--- src/rtl/cond_pkg.sv ---
// Shared constants for the input-conditioning blocks that clean up raw
// asynchronous inputs before they reach synchronous logic.
package cond_pkg;

    localparam int   DEFAULT_STABLE_CYCLES = 4;
    localparam logic LEVEL_LOW             = 1'b0;
    localparam logic LEVEL_HIGH            = 1'b1;

endpackage

--- src/rtl/sync_2ff.sv ---
// Plain two-stage synchroniser for one asynchronous bit; both stages reset to INIT.
module sync_2ff
    import cond_pkg::*;
#(
    parameter logic INIT = LEVEL_LOW
) (
    input  logic clk,
    input  logic rst_n,
    input  logic d,
    output logic q
);

    logic r_s1;
    logic r_s2;

    always_ff @(posedge clk) begin
        if (!rst_n) begin
            r_s1 <= INIT;
            r_s2 <= INIT;
        end else begin
            r_s1 <= d;
            r_s2 <= r_s1;
        end
    end

    assign q = r_s2;

endmodule

--- src/rtl/input_conditioner.sv ---
// Debounces a raw asynchronous input into a clean registered level and emits
// one-clock rise/fall pulses when that level changes.
module input_conditioner
    import cond_pkg::*;
#(
    parameter int   STABLE_CYCLES = DEFAULT_STABLE_CYCLES,
    parameter logic INIT_LEVEL    = LEVEL_LOW
) (
    input  logic clk,
    input  logic rst_n,
    input  logic din_raw,
    output logic dout,
    output logic rise_p,
    output logic fall_p,
    output logic busy
);

    localparam int CNT_W = $clog2(STABLE_CYCLES + 1);
    localparam logic [CNT_W-1:0] CNT_LAST = CNT_W'(STABLE_CYCLES - 1);
    localparam logic [CNT_W-1:0] CNT_ONE  = CNT_W'(1);

    logic             w_s2;
    logic             r_dout;
    logic [CNT_W-1:0] r_cnt;
    logic             r_rise;
    logic             r_fall;

    sync_2ff #(
        .INIT (INIT_LEVEL)
    ) u_sync (
        .clk   (clk),
        .rst_n (rst_n),
        .d     (din_raw),
        .q     (w_s2)
    );

    // Any agreement between the synchronised input and dout restarts the count,
    // so only an uninterrupted run of STABLE_CYCLES disagreements flips dout.
    always_ff @(posedge clk) begin
        if (!rst_n) begin
            r_dout <= INIT_LEVEL;
            r_cnt  <= '0;
            r_rise <= 1'b0;
            r_fall <= 1'b0;
        end else begin
            r_rise <= 1'b0;
            r_fall <= 1'b0;
            if (w_s2 == r_dout) begin
                r_cnt <= '0;
            end else if (r_cnt == CNT_LAST) begin
                r_dout <= w_s2;
                r_cnt  <= '0;
                r_rise <= w_s2;
                r_fall <= ~w_s2;
            end else begin
                r_cnt <= r_cnt + CNT_ONE;
            end
        end
    end

    assign dout   = r_dout;
    assign rise_p = r_rise;
    assign fall_p = r_fall;
    assign busy   = (r_cnt != '0);

endmodule

--- config.mk ---
export PLATFORM = ihp-sg13g2
export DESIGN_NAME = input_conditioner
export DESIGN_NICKNAME = d
export VERILOG_FILES = /design/src/rtl/cond_pkg.sv /design/src/rtl/sync_2ff.sv /design/src/rtl/input_conditioner.sv
export SDC_FILE = /design/constraint.sdc
export NUM_CORES = 1
export LEC_CHECK = 0
export ABC_CLOCK_PERIOD_IN_PS = 800
export BUFFER_PORTS_ARGS = -buffer_cell sg13g2_buf_4
export CORE_AREA = 18 18 81 84
export CTS_BUF_LIST = sg13g2_buf_8
export DETAILED_ROUTE_END_ITERATION = 8
export DIE_AREA = 0 0 99 102
export SYNTH_ARGS = -nofsm -noshare
export SYNTH_HDL_FRONTEND = slang
export SYNTH_SLANG_ARGS = --single-unit
--- constraint.sdc ---
create_clock -name clk -period 0.8 [get_ports clk]
set_input_delay 0.04 -clock clk [delete_from_list [all_inputs] [get_ports clk]]
set_output_delay 0.04 -clock clk [all_outputs]
set_load 0.005 [all_outputs]
==> results.md, run 1 <==
- final hold vios: 0
- count of nets after finishing: 49
- number of gates resized after cts: 0
- slew at the pin closest to its max-slew limit: 0.1515 ns
- number of distinct library cell variants in the gate-level netlist after synthesis: 10
- post-synthesis instance total: 28
- Area growth syn-to-layout: 35.28%
- CP Data Required Time: 0.81 ns
- number of core rows: 17
- detail-routed net length per standard cell: 18.61 microns
- period utilization: 85.08%
- GRT Total Usage: 1.398%
- Data arrival, critical path: 0.69 ns
- Max Clock Freq: 1469 MHz
- I/O pin cnt: 7
- count of H-tree levels built during CTS: 1
- status: finished, final reports clean
- Congestion Overflow GR: 0
- final count of pins violating max slew: 0
- DR DRC count: 0
- path category of the worst min-delay check: in -> reg
- Via density: 4.500
- normalized max-slew margin: 93.96%
- total of warnings raised by yosys: 1
- share of final-layout standard cells stronger than drive strength 1: 22.73%
- later-pin clock latency in the skew report: 0.12 ns
- Leakage Power: 0.2037 uW
- overall die area: 10100 sq um
- Core Footprint: 4010 sq um
- Final ANT Viol Nets: 0
- Post-Route Setup TNS: 0 ns
- synth top area cells: sg13g2_dfrbpq_1, sg13g2_and2_1, sg13g2_nor4_1
- tap cell instance count: 0
- count of buffers from port buffering: 6
- Initial Utilization: 14.75%
- initial drt markers: 7
- number of setup violations in the final report: 0
- RSZ-0062 raised after global routing: false
- clock-pin transition on the worst setup and hold timing paths: 0.02 ns
- via count of the first global-routing pass: 198
- number of buffers created by CTS: 3
- flop and latch count out of synthesis: 8
- type of origin of the critical path: flop
- global-route wire length before repair: 1267 microns
- critical path capture point type: flop
- number of hold buffers added after cts: 0
- largest net degree at the start of global routing: 6
- number of clock sinks: 8
- Avg Synthesized Cell Area: 21.12 sq um
- TritonCTS clock tree: built
- largest driver fanout on the critical path: 5
- number of max-fanout violations in the final report: 0
- sequential element share of the synthesized area: 66.26%
- placed cell count: 41
- final wirelength: 819 microns
- minimum hold slack: 0.07046 ns
- power density relative to cell area: 1189 nW/um^2
- last weighted congestion value of the routability-driven placer: 0.4596
- non-filler instance count after layout: 44
- antenna cells: 0
- peak supply drop: 5.179 mV
- largest area contributor in the netlist: sg13g2_dfrbpq_1
- number of maximum-capacitance constraint violations: 0
- number of buffers inserted by post-CTS setup repair: 0
- die extent in y: 102 microns
- worst setup skew after layout: 0.0008663 ns
- number of antenna violations at the first check in global routing: 0
- horizontal die dimension: 99 microns
- Setup Crit Path Kind: reg -> reg
- post-layout min period: 0.6806 ns
- buffers from clock root to sink, at most: 2
- vias post-DR: 198
- Netlist Area Pre-Place: 591.5 sq um
- area fraction of the dominant cell type after synthesis: 66.26%
- cell at the root of the clock tree: sg13g2_buf_8
- Pre-Repair DR Iteration Count: 3
-- worst paths after layout --
check | start | endpoint | slack (ns) | depth (start not counted)
min | din_raw | u_sync.r_s1 | 0.07 | 2
max reg2reg | r_cnt[0] | dout | 0.12 | 2
min reg2reg | u_sync.r_s1 | u_sync.q | 0.26 | 1
max | r_cnt[0] | dout | 0.12 | 2
-- critical path, stage by stage (launching register included) --
cell             delay [ns]
sg13g2_dfrbpq_1        0.22
sg13g2_nand3b_1        0.18
sg13g2_mux2_1          0.17
-- per-layer routing --
layer	track usage, %	vias up	routed length (microns)
Metal5	0	-	0
Metal4	0	0	26
Metal3	2.341	4	345
Metal2	3.338	70	447
Metal1	-	124	-
-- stage by stage --
stage | setup slack [ns] | cell area [sq um] | util, % | total power [uW]
after floorplan | 0.1949 | 642.3 | - | 565.6
after global placement | 0.1490 | 729.4 | 18.19 | 574.8
after detailed placement | 0.1301 | 729.4 | 18.19 | 576.2
after CTS | 0.1139 | 800.2 | 19.95 | 957.5
after global routing | 0.03362 | 800.2 | 19.95 | 975.7
final | 0.1194 | 800.2 | 19.95 | 951.5
-- cell usage in the layout (no fill, tap or decap) --
master	instances
sg13g2_tiehi	8
sg13g2_mux2_1	1
sg13g2_dfrbpq_1	8
sg13g2_nor4_1	3
sg13g2_and2_1	5
sg13g2_buf_4	6
sg13g2_xnor2_1	2
sg13g2_buf_8	3
sg13g2_or3_2	1
sg13g2_nor3_1	2
sg13g2_inv_1	4
sg13g2_nand3b_1	1
-- cell usage after synthesis, drive strengths merged --
| master | number |
|---|---|
| dfrbpq | 8 |
| and2 | 5 |
| inv | 4 |
| nor4 | 3 |
| nor3 | 2 |
| xnor2 | 2 |
| mux2 | 1 |
| nand3b | 1 |
| or3 | 1 |
| tiehi | 1 |
-- cell type report --
| cell class | count | area [sq um] |
|---|---|---|
| timing repair buffer | 6 | 87.09 |
| tie | 8 | 58.06 |
| clock buffer | 3 | 70.76 |
| fill | 292 | 3210 |
| multi-input combinational | 15 | 170.6 |
| inverter | 4 | 21.77 |
| sequential | 8 | 391.9 |
-- power breakdown --
part	internal, uW	switching, uW
Clock	275	104
Sequential	549	2.40
Combinational	10.1	11.1
Total	834	118
-- flip-flops by register name, summed over array words and instances, names as in the netlist --
name	cells
dout	1
fall_p	1
r_cnt	3
rise_p	1
u_sync.q	1
u_sync.r_s1	1
-- cell families after synthesis --
group | Yosys count | share of synthesized area, %
xor+xnor | 2 | 4.908
buf+inv | 4 | 3.681
simple gates | 12 | 20.86
mux | 1 | 3.067
flops | 8 | 66.26
other cells | 1 | 1.227
No activity file was read; power rests on OpenSTA's default activity.
==> run 2: changes to the inputs <==
--- a/config.mk
+++ b/config.mk
@@ -6,4 +6,5 @@
 export NUM_CORES = 1
 export LEC_CHECK = 0
+export ABC_AREA = 1
 export ABC_CLOCK_PERIOD_IN_PS = 800
 export BUFFER_PORTS_ARGS = -buffer_cell sg13g2_buf_4
@@ -12,4 +13,5 @@
 export DETAILED_ROUTE_END_ITERATION = 8
 export DIE_AREA = 0 0 99 102
+export SETUP_SLACK_MARGIN = 0.02
 export SYNTH_ARGS = -nofsm -noshare
 export SYNTH_HDL_FRONTEND = slang
==> constraint.sdc (replaced) <==
create_clock -name clk -period 0.8 [get_ports clk]
set_input_delay 0.04 -clock clk [delete_from_list [all_inputs] [get_ports clk]]
set_output_delay 0.04 -clock clk [all_outputs]
set_load 0.01 [all_outputs]
==> run 2 against run 1 <==
  * Clock skew barely moved
  * Largest power group unchanged
  * Fmax rose by 8.6%
  * Flip-flop and latch count did not move
  * Critical path depth rose by 2
  * Highest routed layer unchanged
  * Non-clock buffer count did not move
  * Synthesized area rose by 3.1%
  * Via count rose by 16%
==> results.md, run 2 <==
- sequential element share of the synthesized area: 64.29%, -2.0 points
- Netlist Area Pre-Place: 609.6 sq um, +3.1%
- fill cell total of the finished layout: 292, unchanged
- max FFs per register: 3, unchanged
- area fraction of the dominant cell type after synthesis: 64.29%, -2.0 points
- worst path cell trace: inv_1, nand2_1, nand2_2, nor3_1
- Final ANT Viol Nets: 0, unchanged
- Area growth syn-to-layout: 34.23%
- post-layout min period: 0.6266 ns, -0.05405 ns
- slack of the critical path: 0.1734 ns, +0.05405 ns
- Leakage Power: 0.2019 uW, -0.87%
- number of buffers created by CTS: 3, unchanged
- number of maximum-capacitance constraint violations: 0, unchanged
- register with the highest flop count: r_cnt
- Core Footprint: 4010 sq um, unchanged
- Pre-Repair DR Iteration Count: 2, -1
- vias post-DR: 229, +16%
- Data arrival, critical path: 0.61 ns, -0.08 ns
- overall die area: 10100 sq um, unchanged
- dpl hpwl: 700.9 microns
- Top delay family on crit path: simple AND/OR/NAND/NOR gates
- status: finished, final reports clean
- non-filler instance count after layout: 51, +16%
- buffers from clock root to sink, at most: 2, unchanged
- RSZ-0062 raised after global routing: false
- predominant post-synthesis flop cell: sg13g2_dfrbpq_1
- CP Data Required Time: 0.79 ns, -0.02 ns
- Initial Utilization: 15.20%, +0.45 points
- Setup Crit Path Kind: reg -> reg
- number of hold buffers added after cts: 0, unchanged
- share of final-layout standard cells stronger than drive strength 1: 27.45%, +4.7 points
- last weighted congestion value of the routability-driven placer: 0.4516, -1.7%
- number of buffers inserted by post-CTS setup repair: 0, unchanged
- synth top area cells: sg13g2_dfrbpq_1, sg13g2_nand2_1, sg13g2_nor2_1
- count of nets after finishing: 56, +14%
- period utilization: 78.32%, -6.8 points
- path category of the worst min-delay check: in -> reg
- Via density: 4.490, -0.22%
- slowest CP cell: sg13g2_dfrbpq_1
- final hold vios: 0, unchanged
- Avg Synthesized Cell Area: 17.42 sq um, -18%
- largest net degree at the start of global routing: 5, -1
- type of origin of the critical path: flop
- placed cell count: 48, +17%
- power density relative to cell area: 1168 nW/um^2, -1.8%
- count of buffers from port buffering: 6, unchanged
- via count of the first global-routing pass: 225, +14%
- global-route wire length before repair: 1454 microns, +15%
- Critical path buffers and inverters: 1, +1
- GRT Total Usage: 1.512%, +0.11 points
- DR DRC count: 0, unchanged
- horizontal die dimension: 99 microns, unchanged
- later-pin clock latency in the skew report: 0.12 ns, about the same
- number of antenna violations at the first check in global routing: 0, unchanged
- post-placement cell area: 747.5 sq um, +2.5%
- slew at the pin closest to its max-slew limit: 0.09748 ns, -0.05397 ns
- count of H-tree levels built during CTS: 1, unchanged
- cell at the root of the clock tree: sg13g2_buf_8
- post-synthesis instance total: 35, +25%
- I/O pin cnt: 7, unchanged
- clock-pin transition on the worst setup and hold timing paths: 0.02 ns, about the same
- Worst Setup Slack post-DPL: 0.1738 ns, +0.04374 ns
- Post-Route Setup TNS: 0 ns, unchanged
- antenna cells: 0, unchanged
- list of most frequent post-synthesis cells: sg13g2_dfrbpq_1, sg13g2_nand2_1, sg13g2_nor2_1
- final count of pins violating max slew: 0, unchanged
- critical path capture point type: flop
- tap cell instance count: 0, unchanged
- largest area contributor in the netlist: sg13g2_dfrbpq_1
- flop and latch count out of synthesis: 8, unchanged
- peak supply drop: 3.234 mV, -38%
- Congestion Overflow GR: 0, unchanged
- Power, Total: 955.4 uW, +0.41%
- number of distinct library cell variants in the gate-level netlist after synthesis: 12, +2
- commonest cells after routing, fill and taps aside: sg13g2_nand2_1, sg13g2_dfrbpq_1, sg13g2_tiehi
- final wirelength: 863 microns, +5.4%
- normalized max-slew margin: 96.11%, +2.2 points
- TritonCTS clock tree: built
- number of core rows: 17, unchanged
- die extent in y: 102 microns, unchanged
- initial drt markers: 24, +17
- number of gates resized after cts: 0, unchanged
- detail-routed net length per standard cell: 16.92 microns, -9.1%
- worst setup skew after layout: 0.0004107 ns, -0.0004556 ns
- Max Clock Freq: 1596 MHz, +8.6%
- worst stage delay on the critical path: 0.20 ns, -0.02 ns
- total of warnings raised by yosys: 1, unchanged
- largest driver fanout on the critical path: 3, -2
- final design area excluding fillers: 818.3 sq um, +2.3%
- number of setup violations in the final report: 0, unchanged
- number of clock sinks: 8, unchanged
- number of max-fanout violations in the final report: 0, unchanged
## run 2: cell families (layout without fill, tap and decap cells)
group / Yosys count / count (layout) / synth area share [%]
simple gates: 19 / 19 / 24.70
flops: 8 / 8 / 64.29
buf+inv: 6 / 15 / 7.440
other cells: 1 / 8 / 1.190
compound gates: 1 / 1 / 2.381
## run 2: final cells by class
cell class              count  area (sq um)  share of cell area, %
clock buffers               3         70.76                  8.647
tie cells                   8         58.06                  7.095
inverters                   6         45.36                  5.543
flip-flops and latches      8         391.9                  47.89
multi-input cells          20         165.1                  20.18
repair buffers              6         87.09                  10.64
## run 2: layer usage
metal   track usage, %  vias up  wire length, microns  share of wire, %
Metal5               0        -                     0                 0
Metal4               0        0                     7              0.81
Metal2           3.949       92                   526                61
Metal3           2.267        2                   329                38
Metal1               -      135                     -                 -
## run 2: worst paths after layout
| path | start | endpoint | slack, ns | depth (start not counted) |
|---|---|---|---|---|
| max | dout | rise_p | 0.17 | 4 |
| min | din_raw | u_sync.r_s1 | 0.06 | 3 |
| max reg2reg | dout | rise_p | 0.17 | 4 |
| min reg2reg | u_sync.r_s1 | u_sync.q | 0.25 | 2 |
## run 2: metrics by stage
| step | util, % | hold WS [ns] |
|---|---|---|
| 6_report | 20.41 | 0.06374 |
| 5_1_grt | 20.41 | 0.07225 |
| 4_1_cts | 20.41 | 0.06218 |
| 3_5_place_dp | 18.64 | 0.1910 |
| 3_3_place_gp | 18.64 | 0.1873 |
| 2_1_floorplan | - | 0.1194 |
## run 2: worst register-to-register path: cells and delay by family (launching register included)
kind,cells,stage delay (ns)
buf+inv,1,0.06
flops,1,0.20
simple gates,3,0.23
## run 2: power by group
| part | switching [uW] | internal (uW) |
|---|---|---|
| Clock | 106 | 275 |
| Sequential | 2.15 | 549 |
| Combinational | 13.8 | 9.90 |
